This run uses the IHP SG13G2 PDK with a modified .lib file. The gates' delay, capacitance and power values were changed, so the results differ from those of the original IHP SG13G2. The other PDK files (.lef, .gds, wire RC) are unchanged.

<file path="src/rtl/usr_barrel_if.sv">
// Bus bundle for usr_barrel: command inputs and register/serial outputs.
interface usr_barrel_if #(
  parameter int WIDTH   = 8,
  parameter int SHAMT_W = $clog2(WIDTH)
);
  logic               en;
  logic [2:0]         mode;
  logic [SHAMT_W-1:0] shamt;
  logic               s_in_r;
  logic               s_in_l;
  logic [WIDTH-1:0]   p_in;
  logic [WIDTH-1:0]   p_out;
  logic               r_out;
  logic               l_out;
  logic               busy;
  logic               done;

  modport master (
    output en, mode, shamt, s_in_r, s_in_l, p_in,
    input  p_out, r_out, l_out, busy, done
  );

  modport slave (
    input  en, mode, shamt, s_in_r, s_in_l, p_in,
    output p_out, r_out, l_out, busy, done
  );
endinterface

</file>
<file path="src/rtl/usr_barrel.sv">
// Universal shift register: barrel shifts/rotates, arithmetic shift and
// an LSB-first serial burst driven by a two-state FSM.
module usr_barrel #(
  parameter int WIDTH   = 8,
  parameter int SHAMT_W = $clog2(WIDTH)
) (
  input logic       clk,
  input logic       rst,
  usr_barrel_if.slave bus
);
  localparam int CNT_W = $clog2(WIDTH);

  localparam logic [2:0] M_HOLD  = 3'b000;
  localparam logic [2:0] M_SHR   = 3'b001;
  localparam logic [2:0] M_SHL   = 3'b010;
  localparam logic [2:0] M_LOAD  = 3'b011;
  localparam logic [2:0] M_ROR   = 3'b100;
  localparam logic [2:0] M_ROL   = 3'b101;
  localparam logic [2:0] M_SAR   = 3'b110;
  localparam logic [2:0] M_BURST = 3'b111;

  typedef enum logic {IDLE, SHIFT} state_t;

  state_t           state, state_n;
  logic [CNT_W-1:0] cnt, cnt_n;
  logic [WIDTH-1:0] p_q, p_n;
  logic             done_q, done_n;

  // Shift amounts >= WIDTH fall out naturally: plain shifts yield all-fill,
  // and the rotate amount is reduced modulo WIDTH first.
  function automatic logic [WIDTH-1:0] op_result(
    input logic [2:0]         m,
    input logic [SHAMT_W-1:0] sh,
    input logic               sr,
    input logic               sl,
    input logic [WIDTH-1:0]   pin,
    input logic [WIDTH-1:0]   cur
  );
    logic [WIDTH-1:0]        ones, r;
    logic signed [WIDTH-1:0] cur_s;
    logic [SHAMT_W-1:0]      amt;
    logic [2*WIDTH-1:0]      dbl, rl;
    ones  = {WIDTH{1'b1}};
    cur_s = cur;
    amt   = SHAMT_W'(sh % WIDTH);
    dbl   = {cur, cur};
    rl    = dbl << amt;
    r     = cur;
    case (m)
      M_SHR:  r = (cur >> sh) | ({WIDTH{sr}} & ~(ones >> sh));
      M_SHL:  r = (cur << sh) | ({WIDTH{sl}} & ~(ones << sh));
      M_LOAD: r = pin;
      M_ROR:  r = WIDTH'(dbl >> amt);
      M_ROL:  r = rl[2*WIDTH-1:WIDTH];
      M_SAR:  r = cur_s >>> sh;
      default: r = cur;
    endcase
    return r;
  endfunction

  always_ff @(posedge clk) begin
    if (rst) begin
      state  <= IDLE;
      cnt    <= '0;
      p_q    <= '0;
      done_q <= 1'b0;
    end else begin
      state  <= state_n;
      cnt    <= cnt_n;
      p_q    <= p_n;
      done_q <= done_n;
    end
  end

  always_comb begin
    state_n = state;
    cnt_n   = cnt;
    p_n     = p_q;
    done_n  = 1'b0;
    case (state)
      IDLE: begin
        if (bus.en) begin
          if (bus.mode == M_BURST) begin
            p_n     = bus.p_in;
            cnt_n   = CNT_W'(WIDTH - 1);
            state_n = SHIFT;
          end else if (bus.mode != M_HOLD) begin
            p_n = op_result(bus.mode, bus.shamt, bus.s_in_r, bus.s_in_l, bus.p_in, p_q);
          end
        end
      end
      SHIFT: begin
        // Commands are ignored until the burst finishes.
        if (cnt != '0) begin
          p_n   = {bus.s_in_r, p_q[WIDTH-1:1]};
          cnt_n = cnt - CNT_W'(1);
        end else begin
          state_n = IDLE;
          done_n  = 1'b1;
        end
      end
      default: state_n = IDLE;
    endcase
  end

  assign bus.p_out = p_q;
  assign bus.r_out = p_q[0];
  assign bus.l_out = p_q[WIDTH-1];
  assign bus.busy  = (state == SHIFT);
  assign bus.done  = done_q;
endmodule

</file>
<file path="src/flat_wrapper.sv">
// flat-port wrapper written by rule: the top's interface ports become plain ports
module usr_barrel_flat 
#(
  parameter int WIDTH   = 8,
  parameter int SHAMT_W = $clog2(WIDTH)
)
  (clk, rst, bus_en, bus_mode, bus_shamt, bus_s_in_r, bus_s_in_l, bus_p_in, bus_p_out, bus_r_out, bus_l_out, bus_busy, bus_done);
  usr_barrel_if #(.WIDTH(WIDTH), .SHAMT_W(SHAMT_W)) bus_i ();
  input logic clk;
  input logic rst;
  input wire logic [$bits(bus_i.en)-1:0] bus_en;
  input wire logic [$bits(bus_i.mode)-1:0] bus_mode;
  input wire logic [$bits(bus_i.shamt)-1:0] bus_shamt;
  input wire logic [$bits(bus_i.s_in_r)-1:0] bus_s_in_r;
  input wire logic [$bits(bus_i.s_in_l)-1:0] bus_s_in_l;
  input wire logic [$bits(bus_i.p_in)-1:0] bus_p_in;
  output wire logic [$bits(bus_i.p_out)-1:0] bus_p_out;
  output wire logic [$bits(bus_i.r_out)-1:0] bus_r_out;
  output wire logic [$bits(bus_i.l_out)-1:0] bus_l_out;
  output wire logic [$bits(bus_i.busy)-1:0] bus_busy;
  output wire logic [$bits(bus_i.done)-1:0] bus_done;
  assign bus_i.en = bus_en;
  assign bus_i.mode = bus_mode;
  assign bus_i.shamt = bus_shamt;
  assign bus_i.s_in_r = bus_s_in_r;
  assign bus_i.s_in_l = bus_s_in_l;
  assign bus_i.p_in = bus_p_in;
  assign bus_p_out = bus_i.p_out;
  assign bus_r_out = bus_i.r_out;
  assign bus_l_out = bus_i.l_out;
  assign bus_busy = bus_i.busy;
  assign bus_done = bus_i.done;
  usr_barrel #(.WIDTH(WIDTH), .SHAMT_W(SHAMT_W)) u_core (.clk(clk), .rst(rst), .bus(bus_i));
endmodule
</file>
<file path="config.mk">
export PLATFORM = ihp-sg13g2
export DESIGN_NAME = usr_barrel_flat
export DESIGN_NICKNAME = d
export VERILOG_FILES = /design/src/rtl/usr_barrel_if.sv /design/src/rtl/usr_barrel.sv /design/src/flat_wrapper.sv
export SDC_FILE = /design/constraint.sdc
export NUM_CORES = 1
export LEC_CHECK = 0
export ABC_AREA = 1
export CAP_MARGIN = 20
export CORE_MARGIN = 35
export CORE_UTILIZATION = 55
export CTS_CLUSTER_DIAMETER = 30
export DETAILED_ROUTE_END_ITERATION = 6
export DONT_BUFFER_PORTS = 1
export GPL_TIMING_DRIVEN = 0
export LIB_FILES = /design/modified/sg13g2_stdcell_typ_1p20V_25C.lib
export MAX_ROUTING_LAYER = Metal4
export PLACE_DENSITY = 0.7
export SLEW_MARGIN = 20
export SYNTH_ARGS = -nofsm -noshare
export SYNTH_HDL_FRONTEND = slang
export SYNTH_SLANG_ARGS = --single-unit
export TNS_END_PERCENT = 30
</file>
<file path="constraint.sdc">
create_clock -name clk -period 1.2 [get_ports clk]
set_input_delay 0.12 -clock clk [delete_from_list [all_inputs] [get_ports clk]]
set_output_delay 0.12 -clock clk [all_outputs]
set_load 0.1 [all_outputs]
</file>
<file path="ihp-sg13g2_excerpts/config.mk">
# Some lines of ihp-sg13g2/config.mk
# The design's config.mk overrides what is set with ?=.
export DONT_USE_CELLS += \
sg13g2_lgcp_1 \
sg13g2_sighold \
sg13g2_slgcp_1 \
sg13g2_dfrbp_2
export MIN_ROUTING_LAYER    ?= Metal2
export MAX_ROUTING_LAYER    ?= Metal5
</file>
<file path="ihp-sg13g2_excerpts/tech.lef">
# Some lines of ihp-sg13g2/lef/sg13g2_tech.lef
LAYER Metal1
  TYPE ROUTING ;
  DIRECTION HORIZONTAL ;
  PITCH 0.42 ;
  WIDTH 0.16 ;
END Metal1
LAYER Metal2
  TYPE ROUTING ;
  DIRECTION VERTICAL ;
  PITCH 0.48 ;
  WIDTH 0.20 ;
END Metal2
LAYER Metal3
  TYPE ROUTING ;
  DIRECTION HORIZONTAL ;
  PITCH 0.42 ;
  WIDTH 0.20 ;
END Metal3
LAYER Metal4
  TYPE ROUTING ;
  DIRECTION VERTICAL ;
  PITCH 0.48 ;
  WIDTH 0.20 ;
END Metal4
LAYER Metal5
  TYPE ROUTING ;
  DIRECTION HORIZONTAL ;
  PITCH 0.42 ;
  WIDTH 0.20 ;
END Metal5
# Some lines of ihp-sg13g2/lef/sg13g2_stdcell.lef
SITE CoreSite
  CLASS CORE ;
  SIZE 0.48 BY 3.78 ;
END CoreSite
</file>
<file path="ihp-sg13g2_excerpts/setRC.tcl">
# Some lines of ihp-sg13g2/setRC.tcl
# Resistance in kohm and capacitance in pF, per um of wire. Final timing uses extracted values instead.
set_layer_rc -layer Metal2 -resistance 2.53519E-03 -capacitance 1.69121E-04
set_layer_rc -layer Metal3 -resistance 1.54329E-03 -capacitance 1.82832E-04
set_layer_rc -layer Metal4 -resistance 6.31424E-04 -capacitance 1.66454E-04
set_layer_rc -layer Metal5 -resistance 6.84051E-04 -capacitance 8.57431E-05
set_wire_rc -signal -resistance 2.07259E-03 -capacitance 1.73072E-04
set_wire_rc -clock -resistance 2.48603E-03 -capacitance 1.44812E-04
</file>
<file path="ihp-sg13g2_excerpts/modified/cells.lib">
/* modified .lib (not the original values) */
/* An excerpt, not the whole library; the values are the modified ones that the flow read. Cells:
   for some kinds of gate, the type with the most instances after synthesis of the first run. Some
   cells of the worst setup path after synthesis of the first run are included. Some of that path's
   arcs have their delay table, with only the index points near the path's slews and loads. The
   other tables are samples, cut to their first index points. Everything else is left out. */
/* /design/modified/sg13g2_stdcell_typ_1p20V_25C.lib (modified) */
library (sg13g2_stdcell_typ_1p20V_25C) {
  delay_model : table_lookup;
  capacitive_load_unit (1,pf);
  leakage_power_unit : "1pW";
  time_unit : "1ns";
  voltage_unit : "1V";
  input_threshold_pct_fall : 50;
  input_threshold_pct_rise : 50;
  nom_voltage : 1.2;
  output_threshold_pct_fall : 50;
  output_threshold_pct_rise : 50;
  slew_lower_threshold_pct_fall : 20;
  slew_lower_threshold_pct_rise : 20;
  slew_upper_threshold_pct_fall : 80;
  slew_upper_threshold_pct_rise : 80;
  power_lut_template (POWER_7x7ds1) {
    variable_1 : input_transition_time;
    variable_2 : total_output_net_capacitance;
  }
  lu_table_template (TIMING_DELAY_7x7ds1) {
    variable_1 : input_net_transition;
    variable_2 : total_output_net_capacitance;
  }
  power_lut_template (passive_POWER_7x1ds1) {
    variable_1 : input_transition_time;
  }
  cell (sg13g2_a21oi_1) {
    area : 9.072;
    cell_leakage_power : 44.646;
    pin (Y) {
      direction : "output";
      function : "!((A1*A2)+B1)";
      timing () {
        related_pin : "A1";
        timing_sense : negative_unate;
        timing_type : combinational;
        cell_rise (TIMING_DELAY_7x7ds1) {
          index_1 ("0.0186, 0.0966");
          index_2 ("0.001, 0.0234");
          values ( \
            "0.0422192, 0.160833", \
            "0.065383, 0.190046" \
          );
        }
      }
    }
    pin (A1) {
      direction : "input";
      capacitance : 0.00241114;
    }
    pin (A2) {
      direction : "input";
      capacitance : 0.00243959;
    }
    pin (B1) {
      direction : "input";
      capacitance : 0.00230263;
    }
  }
  cell (sg13g2_and2_1) {
    area : 9.072;
    cell_leakage_power : 93.5748;
    pin (X) {
      direction : "output";
      function : "(A*B)";
      timing () {
        related_pin : "A";
        timing_sense : positive_unate;
        timing_type : combinational;
        cell_rise (TIMING_DELAY_7x7ds1) {
          index_1 ("0.0186, 0.0966");
          index_2 ("0.001, 0.0234, 0.039");
          values ( \
            "0.0430934, 0.0878033, 0.11621", \
            "0.0640167, 0.109359, 0.137717" \
          );
        }
      }
    }
    pin (A) {
      direction : "input";
      capacitance : 0.0021866;
    }
    pin (B) {
      direction : "input";
      capacitance : 0.00218106;
    }
  }
  cell (sg13g2_buf_1) {
    area : 7.2576;
    cell_leakage_power : 49.6426;
    pin (X) {
      direction : "output";
      function : "A";
      timing () {
        related_pin : "A";
        timing_sense : positive_unate;
        timing_type : combinational;
        cell_rise (TIMING_DELAY_7x7ds1) {
          index_1 ("0.0186, 0.0966, 0.174");
          index_2 ("0.001, 0.0234");
          values ( \
            "0.0328026, 0.0761079", \
            "0.054763, 0.0984905", \
            "0.0685001, 0.112714" \
          );
        }
      }
    }
    pin (A) {
      direction : "input";
      capacitance : 0.00190125;
    }
  }
  cell (sg13g2_dfrbpq_1) {
    area : 48.9888;
    cell_leakage_power : 387.992;
    pin (Q) {
      direction : "output";
      function : "IQ";
      timing () {
        related_pin : "CLK";
        timing_sense : non_unate;
        timing_type : rising_edge;
        cell_rise (TIMING_DELAY_7x7ds1) {
          index_1 ("0.0186, 0.0966, 0.174");
          index_2 ("0.108, 0.18");
          values ( \
            "0.474535, 0.681679", \
            "0.514038, 0.721314", \
            "0.540546, 0.74774" \
          );
        }
      }
    }
    pin (CLK) {
      direction : "input";
      capacitance : 0.00285277;
      internal_power () {
        rise_power (passive_POWER_7x1ds1) {
          index_1 ("0.0186, 0.0966");
          values ( \
            "0.0118201, 0.0114067" \
          );
        }
      }
    }
    pin (D) {
      direction : "input";
      capacitance : 0.00146221;
    }
    pin (RESET_B) {
      direction : "input";
      capacitance : 0.00523926;
    }
    ff (IQ,IQN) {
      clear : "RESET_B'";
      clocked_on : "CLK";
      next_state : "D";
    }
  }
  cell (sg13g2_inv_1) {
    area : 5.4432;
    cell_leakage_power : 32.1316;
    pin (Y) {
      direction : "output";
      function : "!(A)";
      timing () {
        related_pin : "A";
        timing_sense : negative_unate;
        timing_type : combinational;
        cell_fall (TIMING_DELAY_7x7ds1) {
          index_1 ("0.3294, 0.6408, 1.263");
          index_2 ("0.001, 0.0234");
          values ( \
            "0.0556522, 0.176471", \
            "0.0718327, 0.24194", \
            "0.0930204, 0.332718" \
          );
        }
      }
    }
    pin (A) {
      direction : "input";
      capacitance : 0.00235131;
    }
  }
  cell (sg13g2_nand2_1) {
    area : 7.2576;
    cell_leakage_power : 53.6221;
    pin (Y) {
      direction : "output";
      function : "!(A*B)";
      timing () {
        related_pin : "A";
        timing_sense : negative_unate;
        timing_type : combinational;
        cell_rise (TIMING_DELAY_7x7ds1) {
          index_1 ("0.0186, 0.0966");
          index_2 ("0.001, 0.0234");
          values ( \
            "0.01772, 0.067751", \
            "0.0340904, 0.10102" \
          );
        }
      }
      internal_power () {
        related_pin : "B";
        rise_power (POWER_7x7ds1) {
          index_1 ("0.0186, 0.0966");
          index_2 ("0.001, 0.0234");
          values ( \
            "0.00226342, 0.00243461", \
            "0.00208641, 0.00227666" \
          );
        }
      }
    }
    pin (A) {
      direction : "input";
      capacitance : 0.00216445;
    }
    pin (B) {
      direction : "input";
      capacitance : 0.00223359;
    }
  }
  cell (sg13g2_nor2_1) {
    area : 7.2576;
    cell_leakage_power : 37.3156;
    pin (Y) {
      direction : "output";
      function : "!(A+B)";
      internal_power () {
        related_pin : "B";
        rise_power (POWER_7x7ds1) {
          index_1 ("0.0186, 0.0966, 0.174");
          index_2 ("0.001, 0.0234, 0.039");
          values ( \
            "0.00416524, 0.0049443, 0.00494898", \
            "0.00400969, 0.00447199, 0.00453822", \
            "0.00429702, 0.00443075, 0.00446625" \
          );
        }
      }
    }
    pin (A) {
      direction : "input";
      capacitance : 0.00291905;
    }
    pin (B) {
      direction : "input";
      capacitance : 0.0028023;
    }
  }
  cell (sg13g2_nor2b_1) {
    area : 9.072;
    pin (Y) {
      direction : "output";
      function : "!(A+!B_N)";
      timing () {
        related_pin : "A";
        timing_sense : negative_unate;
        timing_type : combinational;
        cell_fall (TIMING_DELAY_7x7ds1) {
          index_1 ("0.0186, 0.0966");
          index_2 ("0.001, 0.0234");
          values ( \
            "0.0157427, 0.053073", \
            "0.031017, 0.0862474" \
          );
        }
      }
    }
    pin (A) {
      direction : "input";
      capacitance : 0.00280654;
    }
    pin (B_N) {
      direction : "input";
      capacitance : 0.00217529;
    }
  }
  cell (sg13g2_nor2b_2) {
    area : 12.7008;
    pin (Y) {
      direction : "output";
      function : "!(A+!B_N)";
      timing () {
        related_pin : "A";
        timing_sense : negative_unate;
        timing_type : combinational;
        cell_fall (TIMING_DELAY_7x7ds1) {
          index_1 ("0.0186, 0.0966, 0.174");
          index_2 ("0.001, 0.0468");
          values ( \
            "0.0144376, 0.0548726", \
            "0.0282928, 0.0881366", \
            "0.0355833, 0.113152" \
          );
        }
      }
    }
    pin (A) {
      direction : "input";
      capacitance : 0.00544478;
    }
    pin (B_N) {
      direction : "input";
      capacitance : 0.00257325;
    }
  }
  cell (sg13g2_o21ai_1) {
    area : 9.072;
    cell_leakage_power : 65.8528;
    pin (Y) {
      direction : "output";
      function : "!((A1+A2)*B1)";
      timing () {
        related_pin : "A1";
        timing_sense : negative_unate;
        timing_type : combinational;
        cell_rise (TIMING_DELAY_7x7ds1) {
          index_1 ("0.0186, 0.0966, 0.174");
          index_2 ("0.001, 0.0234");
          values ( \
            "0.0588205, 0.196792", \
            "0.0839065, 0.225308", \
            "0.100218, 0.249713" \
          );
        }
      }
    }
    pin (A1) {
      direction : "input";
      capacitance : 0.00246123;
    }
    pin (A2) {
      direction : "input";
      capacitance : 0.00243864;
    }
    pin (B1) {
      direction : "input";
      capacitance : 0.00234303;
    }
  }
  cell (sg13g2_tiehi) {
    area : 7.2576;
    cell_leakage_power : 33.0977;
    pin (L_HI) {
      direction : "output";
      function : "1";
    }
  }
}
</file>
The following results are with the modified .lib, not the original.
# [Yosys cells after proc, flatten, opt, wreduce, memory -nomap -nowiden]
# Index checks and enable logic that the tools add are counted.
[word_totals] reg_bits=13 inputBits=19 output_inout_bits=12 word_cells=51
[classes] addsub=1 n_eq_ne=12 shifts=7 muxes=15 bitwise=7 reduce_logical=5
[op_table] op="$pmux W8 S6" n=1
[op_table] op="$mux W8" n=4
[op_table] op="$and A8 B8 Y8" n=2
[op_table] op="$not A8 Y8" n=2
[op_table] op="$or A8 B8 Y8" n=2
[op_table] op="$pmux W8 S2" n=1
[op_table] op="$shl A16 B3 Y16" n=1
[op_table] op="$shr A16 B3 Y8" n=1
[op_table] op="$eq A3 B3 Y1 const B" n=4
[op_table] op="$mux W3" n=3
[op_table] op="$ne A8 B7 Y1 const B" n=1
[op_table] op="$shl A8 B3 Y8" n=1
[op_table] op="$shl A8 B3 Y8 const A" n=1
[op_table] op="$shr A8 B3 Y8" n=1
[op_table] op="$shr A8 B3 Y8 const A" n=1
[op_table] op="$sshr A8 B3 Y8" n=1
[op_table] op="$eq A3 B2 Y1 const B" n=2
[op_table] op="$pmux W3 S2" n=1
[op_table] op="$reduce_bool A3 Y1" n=2
[op_table] op="$mux W1" n=4
[op_table] op="$ne A2 B2 Y1 const B" n=2
[op_table] op="$reduce_and A4 Y1" n=1
[op_table] op="$eq A3 B1 Y1 const B" n=1
[op_table] op="$ne A3 B1 Y1 const B" n=1
[op_table] op="6 further kinds" n=6

# [Logic depth before layout (Yosys ltp)]
# Gate-level depths: netlist of the first run.
[depth] depth_word=9 mapped_depth=16 depth_no_buf=15

# [Worst setup path before layout of the first run]
# OpenSTA, ideal clock, no wires.
[synth_path] path_type="flip-flop to flip-flop" startpoint="register u_core.p_q[7] (netlist: u_core.bus.p_out[7])" endpoint="register u_core.p_q[7] (netlist: u_core.bus.p_out[7])" setup_time_ns=0.120 t_arrival_ns=1.056 t_required_ns=1.080 slack_ns=0.024 stages_incl_launch_ff=14 path_buffers=0 period_less_slack_ns=1.176 cell_sequence="dfrbpq_1 > inv_1 > nor2_2 > nor2b_1 > nand2_1 > nand2_1 > a21oi_1 > and2_1 > nor2_1 > nor2_1 > nor2b_2 > nor2_2 > nor2b_2 > nor2b_2"
[synth_between] elab_chain_cells=7 word_cells_on_any_way=12 classes_between="5 x shift; 5 x mux; 2 x bitwise"
[synth_rtl] item="from (decl)" line="usr_barrel.sv:26" source="logic [WIDTH-1:0] p_q, p_n;"
[synth_rtl] item="from (signal assigned)" line="usr_barrel.sv:70" source="p_q <= p_n;"
[synth_rtl] item="$shl A8 B3 Y8 / $shr A8 B3 Y8 (equally long branches)" line="usr_barrel.sv:51, usr_barrel.sv:50"
[synth_rtl] item="$or A8 B8 Y8, on equally long branches" line="usr_barrel.sv:51, usr_barrel.sv:50"
[synth_rtl] item="$pmux W8 S6 *" line="usr_barrel.sv:49" source="case (m)"
[synth_rtl] item="$mux W8 *" line="usr_barrel.sv:87" source="end else if (bus.mode != M_HOLD) begin"
[synth_rtl] item="$mux W8 *" line="usr_barrel.sv:83" source="if (bus.mode == M_BURST) begin"
[synth_rtl] item="$mux W8 *" line="usr_barrel.sv:82" source="if (bus.en) begin"
[synth_rtl] item="$pmux W8 S2 *" line="usr_barrel.sv:80" source="case (state)"
# Mark *: on every way between the ends. The rest lies on a longest branch, timed or not. The select of a mux whose other input is x is not followed.
# A chain may end at the register's enable or synchronous reset.

# [Final worst setup path of the first run]
# Ends and elaborated chain as after synthesis.

# [Use of the excerpt's cells after synthesis of the first run]
[synth_cell_usage] cell="nand2_1" n=74 total_area_um2=537.1
[synth_cell_usage] cell="nor2_1" n=38 total_area_um2=275.8
[synth_cell_usage] cell="o21ai_1" n=29 total_area_um2=263.1
[synth_cell_usage] cell="a21oi_1" n=25 total_area_um2=226.8
[synth_cell_usage] cell="inv_1" n=20 total_area_um2=108.9
[synth_cell_usage] cell="dfrbpq_1" n=13 total_area_um2=636.9
[synth_cell_usage] cell="nor2b_1" n=10 total_area_um2=90.7
[synth_cell_usage] cell="nor2b_2" n=6 total_area_um2=76.2
[synth_cell_usage] cell="buf_1" n=5 total_area_um2=36.3
[synth_cell_usage] cell="and2_1" n=3 total_area_um2=27.2
[synth_cell_usage] cell="tiehi" n=1 total_area_um2=7.3
[synth_cell_usage] cell="other types (19)" n=115 total_area_um2=1322.7
[synth_cell_usage] cell="total" n=339 total_area_um2=3608.8

# [Slew, load and delay along the worst setup path after synthesis of the first run]
# OpenSTA, ideal clock, no wires.
[synth_launch] path_type="flip-flop to flip-flop" launch_clk_at_ns=0.0000
[synth_path_arcs] cell="dfrbpq_1" pins="CLK->Q" edge_in_out="rise->rise" input_slew_ns=0.0000 fanout=6 load_pF=0.1133 arc_delay_ns=0.4804 t_out_ns=0.4804
[synth_path_arcs] cell="inv_1" pins="A->Y" edge_in_out="rise->fall" input_slew_ns=0.4822 fanout=5 load_pF=0.0157 arc_delay_ns=0.1585 t_out_ns=0.6389
[synth_path_arcs] cell="nor2_2" pins="B->Y" edge_in_out="fall->rise" input_slew_ns=0.1200 fanout=3 load_pF=0.0082 arc_delay_ns=0.0594 t_out_ns=0.6984
[synth_path_arcs] cell="nor2b_1" pins="A->Y" edge_in_out="rise->fall" input_slew_ns=0.0493 fanout=2 load_pF=0.0044 arc_delay_ns=0.0286 t_out_ns=0.7269
[synth_path_arcs] cell="nand2_1" pins="A->Y" edge_in_out="fall->rise" input_slew_ns=0.0213 fanout=1 load_pF=0.0022 arc_delay_ns=0.0210 t_out_ns=0.7479
[synth_path_arcs] cell="nand2_1" pins="A->Y" edge_in_out="rise->fall" input_slew_ns=0.0166 fanout=2 load_pF=0.0052 arc_delay_ns=0.0366 t_out_ns=0.7845
[synth_path_arcs] cell="a21oi_1" pins="A1->Y" edge_in_out="fall->rise" input_slew_ns=0.0329 fanout=1 load_pF=0.0022 arc_delay_ns=0.0528 t_out_ns=0.8373
[synth_path_arcs] cell="and2_1" pins="A->X" edge_in_out="rise->rise" input_slew_ns=0.0434 fanout=1 load_pF=0.0029 arc_delay_ns=0.0536 t_out_ns=0.8909
[synth_path_arcs] cell="nor2_1" pins="A->Y" edge_in_out="rise->fall" input_slew_ns=0.0174 fanout=1 load_pF=0.0027 arc_delay_ns=0.0207 t_out_ns=0.9116
[synth_path_arcs] cell="nor2_1" pins="B->Y" edge_in_out="fall->rise" input_slew_ns=0.0140 fanout=1 load_pF=0.0056 arc_delay_ns=0.0440 t_out_ns=0.9556
[synth_path_arcs] cell="nor2b_2" pins="A->Y" edge_in_out="rise->fall" input_slew_ns=0.0470 fanout=1 load_pF=0.0052 arc_delay_ns=0.0239 t_out_ns=0.9794
[synth_path_arcs] cell="nor2_2" pins="B->Y" edge_in_out="fall->rise" input_slew_ns=0.0189 fanout=1 load_pF=0.0056 arc_delay_ns=0.0325 t_out_ns=1.0120
[synth_path_arcs] cell="nor2b_2" pins="A->Y" edge_in_out="rise->fall" input_slew_ns=0.0325 fanout=1 load_pF=0.0053 arc_delay_ns=0.0210 t_out_ns=1.0330
[synth_path_arcs] cell="nor2b_2" pins="A->Y" edge_in_out="fall->rise" input_slew_ns=0.0191 fanout=1 load_pF=0.0014 arc_delay_ns=0.0232 t_out_ns=1.0562
[synth_capture] t_arrival_ns=1.0562 t_required_ns=1.0801 slack_ns=0.0240

The following results are with the modified .lib, not the original.
==> flow_summary.ini, run 1 <==
[sta]
min_period_ps = 1090
whs_ps = 100
drv_slew = 0
clock_skew_ps = 1.09
tightest_slew_ps = 436
period_share_pct = 90.4
hold_viol_final = 0
relSlewSlack_pct = 82.6
drv_fanout = 0
fin_ws_ps = 115
setup_viol = 0
fmax_mhz = 921
grt_setup_unrepaired = no

[floorplan]
rows = 20
die-area_sq_um = 22800
well_tap_count = 0
fp.coreArea_sq_um = 6100
die_width_microns = 151
fp.dieH_microns = 151
io_pins = 31
initial_utilization_pct = 59.2

[placed_design]
gp_congestion = 0.609
portBuffers = 0
pre_cts_ws_ps = -169
dp_hpwl_microns = 7690
placed_area_sq_um = 3800

[cts]
clk_pin_slew_ps = 30
numCtsBuffers = 3
cts_htree_levels = 1
postCtsSetupBuffers = 0
cts_sinks = 13
clk_latency_ps = 110
clock-root-buffer = buf_4
clockBufferDepth = 2
cts_tree = built

[global_route]
antenna_found_initial = 0
metal4_usage_pct = 0.0996
use_metal2_pct = 13.9
grt_pass1_wl_microns = 13800
grt.busiest_layer = Metal2
grt_pass1_vias = 2180
grt_max_degree = 9
use_metal3_pct = 7.93
gr-usage-all-layers_pct = 7.35
overflow = 0

[layout]
nFillCells = 363
syn_to_final_growth_pct = 7.64
antenna_cells = 0
drive_gt1_share_pct = 21.9
stdcell_area_sq_um = 3880
nNetsFinal = 390
final_util_pct = 63.7

[logic_synthesis]
netlist_instances = 339
synth_area_leaders = dfrbpq_1 18%, nand2_1 15%, nand3_1 8.5%, nand2_2 8.1%, nor2_1 7.6%
ys_ff_latch = 13
synth_warnings = 1
synth.most_common_cell = nand2_1
synth_area_per_cell_sq_um = 10.6
synth_common_cells = 74 x nand2_1, 38 x nor2_1, 34 x nand3_1
synth.distinct_cells = 30
synth_top_cell_by_area = dfrbpq_1
netlist.area_leader.share_pct = 17.6
synth_area_sq_um = 3610
ys_seq_area_share_pct = 17.6
synthFlopType = dfrbpq_1

[setup_path]
worst-path-buf-inv = 1
cp_data_required_time_ps = 1190
critical_path.startpoint_type = flip-flop
regToRegEndpoint = u_core.bus.p_out[7]$_SDFFE_PP0P_
r2r_start = u_core.bus.p_out[7]$_SDFFE_PP0P_
slowest_stage = dfrbpq_2
crit_fanout = 6
path_delay_family = simple AND/OR/NAND/NOR gates
crit_chain = inv_2 > nor2_2 > nor2b_1 > nand2_1 > nand2_1 > a21oi_1 > and2_1 > nor2_1 > nor2_1 > nor2b_2 > nor2_2 > nor2b_2 > nor2b_2
crit_top_cell = nor2b_2
cp-end-kind = flip-flop
critical_path_class = flip-flop to flip-flop
max_stage_delay_ps = 380
arrival_ps = 1080
reg2reg_slack_ps = 110
ff2ff_path_depth = 13

[job]
cap_viol_max_count = 0

[route]
drc = 0
drtIter0Drc = 192
metal3_length_microns = 3680
vias_per_cell = 6.06
wl_metal2_microns = 4490
metal4WireLength_microns = 723
wl_per_cell_microns = 24.0
vias = 2241
ant_nets = 0
routed_wl_microns = 8890
first_pass_iters = 4

[min_path]
min_from = rst
worstHoldPathType = primary input to flip-flop
min_to = u_core.bus.p_out[0]$_SDFFE_PP0P_
hold-path-cell-count = 2

[pwr]
power.total_uw = 1560
ir_drop_mv = 5.17
p_leak_uw = 0.0884
p_per_area_nw_per_um2 = 401

[run_status]
status = finished clean
-- where the power goes --
group / total [uW] / internal (uW) / switching, uW
sequential: 763 / 668 / 95.1
clock: 326 / 234 / 92.7
combinational: 467 / 238 / 229
-- how the worst max path moves through the flow --
stage | slack (ps) | cells past startpoint | start | end
global route | 10 | 12 | u_core.bus.p_out[6]$_SDFFE_PP0P_ | u_core.bus.p_out[3]$_SDFFE_PP0P_
detailed placement | -170 | 12 | u_core.bus.p_out[7]$_SDFFE_PP0P_ | u_core.bus.p_out[3]$_SDFFE_PP0P_
floorplan | 20 | 13 | u_core.bus.p_out[7]$_SDFFE_PP0P_ | u_core.bus.p_out[7]$_SDFFE_PP0P_
finish | 110 | 13 | u_core.bus.p_out[7]$_SDFFE_PP0P_ | u_core.bus.p_out[7]$_SDFFE_PP0P_
CTS | 60 | 12 | u_core.bus.p_out[7]$_SDFFE_PP0P_ | u_core.bus.p_out[3]$_SDFFE_PP0P_
global placement | -160 | 13 | u_core.bus.p_out[7]$_SDFFE_PP0P_ | u_core.bus.p_out[7]$_SDFFE_PP0P_
-- flip-flops by register name (all words and copies together) (netlist names) --
register	count
u_core.cnt	3
u_core.bus.p_out	8
u_core.bus.done	1
u_core.bus.busy	1
-- per-stage QoR --
stage               instances  setup TNS [ps]
finish                    370               0
global route              370               0
CTS                       370               0
detailed placement        366            -824
global placement          351            -924
floorplan                 351               0
-- cells by family after synthesis --
logic type,Yosys count,share of synthesized area (%)
other,1,0.201
AOI/OAI and AO/OA,58,15.0
and+or+nand+nor,225,55.0
DFF,13,17.6
buffers and inverters,42,12.2
-- worst reg2reg max path, delay by kind of cell (launching register included) --
kind            cells  stage delay (ps)
flops               1              380
simple gates       11              430
buf+inv             1              110
compound gates      1               60
-- final cells by class --
type	instances	area (sq um)	share of cell area, %
Buffer	13	230	5.93
Clock buffer	4	58.1	1.49
Inverter	29	210	5.42
Multi-Input combinational cell	283	2530	65.1
Sequential cell	13	653	16.8
Tie cell	13	94.3	2.43
Timing Repair Buffer	15	109	2.80
-- timing repair --
item	4_1_cts	5_1_grt
endpoints found under the setup margin	7	3
hold endpoints to repair	0	0
resized for setup	9	2
hold buffers	0	0
-- layer usage --
layer | part of all wire, % | vias to the layer above
Metal5 | 0 | -
Metal4 | 8.1 | 0
Metal3 | 41 | 93
Metal2 | 50 | 993
Metal1 | - | 1155
-- placed cells by master, fill, tap and decap left out, types with 2 or more instances in the layout --
cell type,instances
nor2_2,9
buf_2,2
a21o_1,3
dfrbpq_2,9
nand2_1,73
buf_1,20
nor2_1,38
nor3_2,6
nand3_1,34
inv_1,19
nand2b_1,7
a21oi_1,25
buf_16,2
nand2_2,28
inv_4,2
nor2b_1,10
buf_8,3
nor2b_2,6
inv_2,7
and2_1,3
tiehi,13
dfrbpq_1,4
o21ai_1,29
buf_4,5
nor3_1,7
No activity file was read; power rests on OpenSTA's default activity.
==> inputs of run 2 (changes only) <==
--- a/config.mk
+++ b/config.mk
@@ -9,6 +9,7 @@
 export CAP_MARGIN = 20
 export CORE_MARGIN = 35
 export CORE_UTILIZATION = 55
+export CTS_BUF_LIST = sg13g2_buf_8
 export CTS_CLUSTER_DIAMETER = 30
 export DETAILED_ROUTE_END_ITERATION = 6
 export DONT_BUFFER_PORTS = 1
The following results are with the modified .lib, not the original.
==> flow_summary.ini, run 2 (same netlist as run 1, synthesis figures left out) <==
[run_status]
status = finished clean

[pwr]
p_per_area_nw_per_um2 = 434
p_leak_uw = 0.0885
ir_drop_mv = 6.74

[route]
metal4WireLength_microns = 693
vias_per_cell = 6.02
drc = 0
metal3_length_microns = 3640
wl_per_cell_microns = 24.2
vias = 2228
drtIter0Drc = 182
ant_nets = 0
first_pass_iters = 4
wl_metal2_microns = 4620
routed_wl_microns = 8950

[layout]
nNetsFinal = 390
layout.cells.non_filler = 370
final_util_pct = 64.0
drive_gt1_share_pct = 21.6
antenna_cells = 0
layout_commonest_cell = nand2_1
final_cell_mix = 73 x nand2_1, 38 x nor2_1, 34 x nand3_1
largest_reg_flops = 8
syn_to_final_growth_pct = 8.14

[sta]
drv_fanout = 0
period_share_pct = 91.3
drv_slew = 0
relSlewSlack_pct = 82.5
fmax_mhz = 913
clock_skew_ps = 1.24
fin_ws_ps = 104
grt_setup_unrepaired = no
hold_viol_final = 0
setup_viol = 0
min_period_ps = 1100
tightest_slew_ps = 438

[cts]
cts_tree = built
clock-root-buffer = buf_8
cts_sinks = 13
clk_latency_ps = 80
cts_htree_levels = 1
postCtsHoldBufs = 0
numCtsBuffers = 3
clockBufferDepth = 2
postCtsSetupBuffers = 0
clk_pin_slew_ps = 20

[global_route]
gr-usage-all-layers_pct = 7.41
antenna_found_initial = 0
overflow = 0
grt_max_degree = 9
grt_pass1_vias = 2190
grt_pass1_wl_microns = 13900

[floorplan]
die-area_sq_um = 22800
initial_utilization_pct = 59.2
fp.dieH_microns = 151
rows = 20
io_pins = 31
fp.coreArea_sq_um = 6100
well_tap_count = 0
die_width_microns = 151

[setup_path]
cp-end-kind = flip-flop
critical_path_class = flip-flop to flip-flop
crit_top_cell = nor2b_2
arrival_ps = 1050
crit_fanout = 6
critical_path.startpoint_type = flip-flop
crit_chain = inv_2 > nor2_2 > nor2b_1 > nand2_1 > nand2_1 > a21oi_1 > and2_1 > nor2_1 > nor2_1 > nor2b_2 > nor2_2 > nor2b_2 > nor2b_2
cp_data_required_time_ps = 1160
max_stage_delay_ps = 370
slowest_stage = dfrbpq_2

[placed_design]
dp_hpwl_microns = 7690
pre_cts_ws_ps = -169
placed_cells = 366
gp_congestion = 0.609
portBuffers = 0

[min_path]
worstHoldPathType = primary input to flip-flop

[job]
cap_viol_max_count = 0
==> run 2: cell types whose count changed in the layout (fill, tap and decap cells not counted), sizes merged <==
cell  previous run  this run
buf             32        31
inv             29        30
==> run 2: report_power, final <==
part | internal, uW | switching, uW | total [uW]
logic | 238 | 231 | 468
registers | 670 | 95.2 | 765
clock network | 356 | 103 | 459
==> run 2: area by class of cell <==
| class | count | area (sq um) |
|---|---|---|
| Buffer | 13 | 230 |
| Clock buffer | 3 | 70.8 |
| Clock inverter | 1 | 5.44 |
| Fill cell | 358 | 2190 |
| Inverter | 29 | 210 |
| Multi-Input combinational cell | 283 | 2530 |
| Sequential cell | 13 | 653 |
| Tie cell | 13 | 94.3 |
| Timing Repair Buffer | 15 | 109 |
==> run 2: per-layer routing <==
| metal | track usage [%] | up-vias | part of all wire, % |
|---|---|---|---|
| Metal1 | - | 1155 | - |
| Metal3 | 7.99 | 98 | 41 |
| Metal4 | 0.0996 | 0 | 7.7 |
| Metal5 | - | - | 0 |
| Metal2 | 14.0 | 975 | 52 |
==> run 2: path summary, 6_finish.rpt <==
path,start,to,slack [ps],cells past startpoint
worst max-delay path,u_core.bus.p_out[7]$_SDFFE_PP0P_,u_core.bus.p_out[7]$_SDFFE_PP0P_,100,13
worst min-delay path,rst,u_core.bus.p_out[0]$_SDFFE_PP0P_,130,2
worst max register to register,u_core.bus.p_out[7]$_SDFFE_PP0P_,u_core.bus.p_out[7]$_SDFFE_PP0P_,100,13
worst min register to register,u_core.cnt[2]$_SDFFE_PP0P_,u_core.bus.done$_SDFF_PP0_,270,1
==> run 2: critical path: cells and delay by family (launching register included) <==
family	cells	cell delay, ps
and+or+nand+nor	11	430
AOI/OAI and AO/OA	1	70
DFF	1	370
buffers and inverters	1	110
==> run 2: metrics by stage <==
stage / total power (uW) / TNS, ps / hold WS (ps) / instance area, sq um
final: 1690 / 0 / 133 / 3900
after floorplan: 1120 / 0 / 214 / 3700
after CTS: 1690 / 0 / 131 / 3900
after detailed placement: 1230 / -824 / 220 / 3800
after global placement: 1210 / -924 / 221 / 3700
after global routing: 1760 / 0 / 132 / 3900
==> run 2: repair_timing <==
action,CTS,global route
setup endpoints to repair,7,3
resized for setup,9,2
hold endpoints to repair,0,0
==> inputs of run 3 (changes only) <==
--- a/config.mk
+++ b/config.mk
@@ -17,7 +17,8 @@
 export LIB_FILES = /design/modified/sg13g2_stdcell_typ_1p20V_25C.lib
 export MAX_ROUTING_LAYER = Metal4
 export PLACE_DENSITY = 0.7
-export SLEW_MARGIN = 20
+export RECOVER_POWER = 100
+export SLEW_MARGIN = 0
 export SYNTH_ARGS = -nofsm -noshare
 export SYNTH_HDL_FRONTEND = slang
 export SYNTH_SLANG_ARGS = --single-unit
The following results are with the modified .lib, not the original.
==> flow_summary.ini, run 3 (same netlist as run 1, synthesis figures left out) <==
[run_status]
status = finished clean

[route]
vias_per_cell = 6.01
routed_wl_microns = 8920
drtIter0Drc = 160
first_pass_iters = 4
drc = 0
vias = 2224
ant_nets = 0
wl_per_cell_microns = 24.1

[global_route]
overflow = 0
grt_pass1_wl_microns = 13900
grt_pass1_vias = 2190
gr-usage-all-layers_pct = 7.41
grt_max_degree = 9
antenna_found_initial = 0

[cts]
postCtsHoldBufs = 0
cts_htree_levels = 1
numCtsBuffers = 3
clk_latency_ps = 80
cts_tree = built
cts_resized = 9
clockBufferDepth = 2
cts_sinks = 13
clock-root-buffer = buf_8
postCtsSetupBuffers = 0
clk_pin_slew_ps = 20

[sta]
finalSetupTns_ps = 0
fmax_mhz = 917
whs_ps = 133
period_share_pct = 90.8
drv_fanout = 0
tightest_slew_ps = 438
drv_slew = 0
hold_viol_final = 0
grt_setup_unrepaired = no
min_period_ps = 1090
clock_skew_ps = 1.05
relSlewSlack_pct = 82.5
setup_viol = 0
fin_ws_ps = 110

[layout]
final_util_pct = 63.9
final_cell_mix = 74 x nand2_1, 38 x nor2_1, 34 x nand3_1
nNetsFinal = 390
largest_reg_flops = 8
drive_gt1_share_pct = 20.8
syn_to_final_growth_pct = 7.94
antenna_cells = 0
layout_commonest_cell = nand2_1
stdcell_area_sq_um = 3900

[min_path]
hold-path-cell-count = 2
worstHoldPathType = primary input to flip-flop
min_to = u_core.bus.p_out[0]$_SDFFE_PP0P_
min_from = rst

[pwr]
pwr-share-clk_pct = 27.1
pwr-share-comb_pct = 27.6
p_leak_uw = 0.0886
ir_drop_mv = 6.74
p_sw_uw = 427
p_per_area_nw_per_um2 = 434
p_int_uw = 1260
p_seq_share_pct = 45.3
switching_share_pct = 25.3

[setup_path]
regToRegEndpoint = u_core.bus.p_out[7]$_SDFFE_PP0P_
reg2reg_slack_ps = 110
critical_path_class = flip-flop to flip-flop
crit_fanout = 8
cp-end-kind = flip-flop
arrival_ps = 1050
cp_data_required_time_ps = 1160
r2r_start = u_core.bus.busy$_SDFF_PP0_
critical_path.startpoint_type = flip-flop
ff2ff_path_depth = 8

[placed_design]
dp_hpwl_microns = 7690
placed_area_sq_um = 3800
portBuffers = 0
pre_cts_ws_ps = -169
gp_congestion = 0.609

[floorplan]
die-area_sq_um = 22800
fp.dieH_microns = 151
well_tap_count = 0
io_pins = 31
initial_utilization_pct = 59.2
die_width_microns = 151
fp.coreArea_sq_um = 6100
rows = 20

[job]
cap_viol_max_count = 0
## run 3: how the worst max path moves through the flow
stage                                     startpoint                               end  slack (ps)  cells after the start
floorplan           u_core.bus.p_out[7]$_SDFFE_PP0P_  u_core.bus.p_out[7]$_SDFFE_PP0P_          20                     13
global placement    u_core.bus.p_out[7]$_SDFFE_PP0P_  u_core.bus.p_out[7]$_SDFFE_PP0P_        -160                     13
detailed placement  u_core.bus.p_out[7]$_SDFFE_PP0P_  u_core.bus.p_out[3]$_SDFFE_PP0P_        -170                     12
CTS                 u_core.bus.p_out[7]$_SDFFE_PP0P_  u_core.bus.p_out[3]$_SDFFE_PP0P_          60                     12
global route              u_core.bus.busy$_SDFF_PP0_  u_core.bus.p_out[3]$_SDFFE_PP0P_           9                     10
finish                    u_core.bus.busy$_SDFF_PP0_  u_core.bus.p_out[7]$_SDFFE_PP0P_         110                      8
## run 3: power groups by stage
| stage | Combinational [uW] | Clock [uW] | Sequential [uW] |
|---|---|---|---|
| 2_1_floorplan | 373 | 0 | 751 |
| 3_3_place_gp | 445 | 0 | 763 |
| 3_5_place_dp | 464 | 0 | 764 |
| 4_1_cts | 464 | 464 | 767 |
| 5_1_grt | 509 | 480 | 770 |
| 6_report | 467 | 458 | 765 |
## run 3: per-layer routing
metal   routed length [microns]  share of wire [%]  track usage [%]
Metal4                      672                7.5           0.0996
Metal5                        0                  0                -
Metal3                     3630                 41             7.99
Metal2                     4620                 52             14.0
## run 3: layout make-up
class / count / area, sq um
buffer: 13 / 230
clock buffer: 3 / 70.8
clock inverter: 1 / 5.44
fill: 359 / 2200
inverter: 29 / 207
multi-input combinational: 283 / 2530
sequential: 13 / 653
tie: 13 / 94.3
timing repair buffer: 15 / 109
## run 3: critical path, stage by stage (launching register included)
cell and delay [ps]:
dfrbpq_2 350, inv_1 90, buf_1 100, nor2_1 60
inv_1 40, nand2_1 40, inv_1 100, a21oi_1 110
nor2b_2 90
## run 3: stage by stage
stage / instances / power, uW
after floorplan: 351 / 1120
after global placement: 351 / 1210
after detailed placement: 366 / 1230
after CTS: 370 / 1690
after global routing: 370 / 1760
final: 370 / 1690
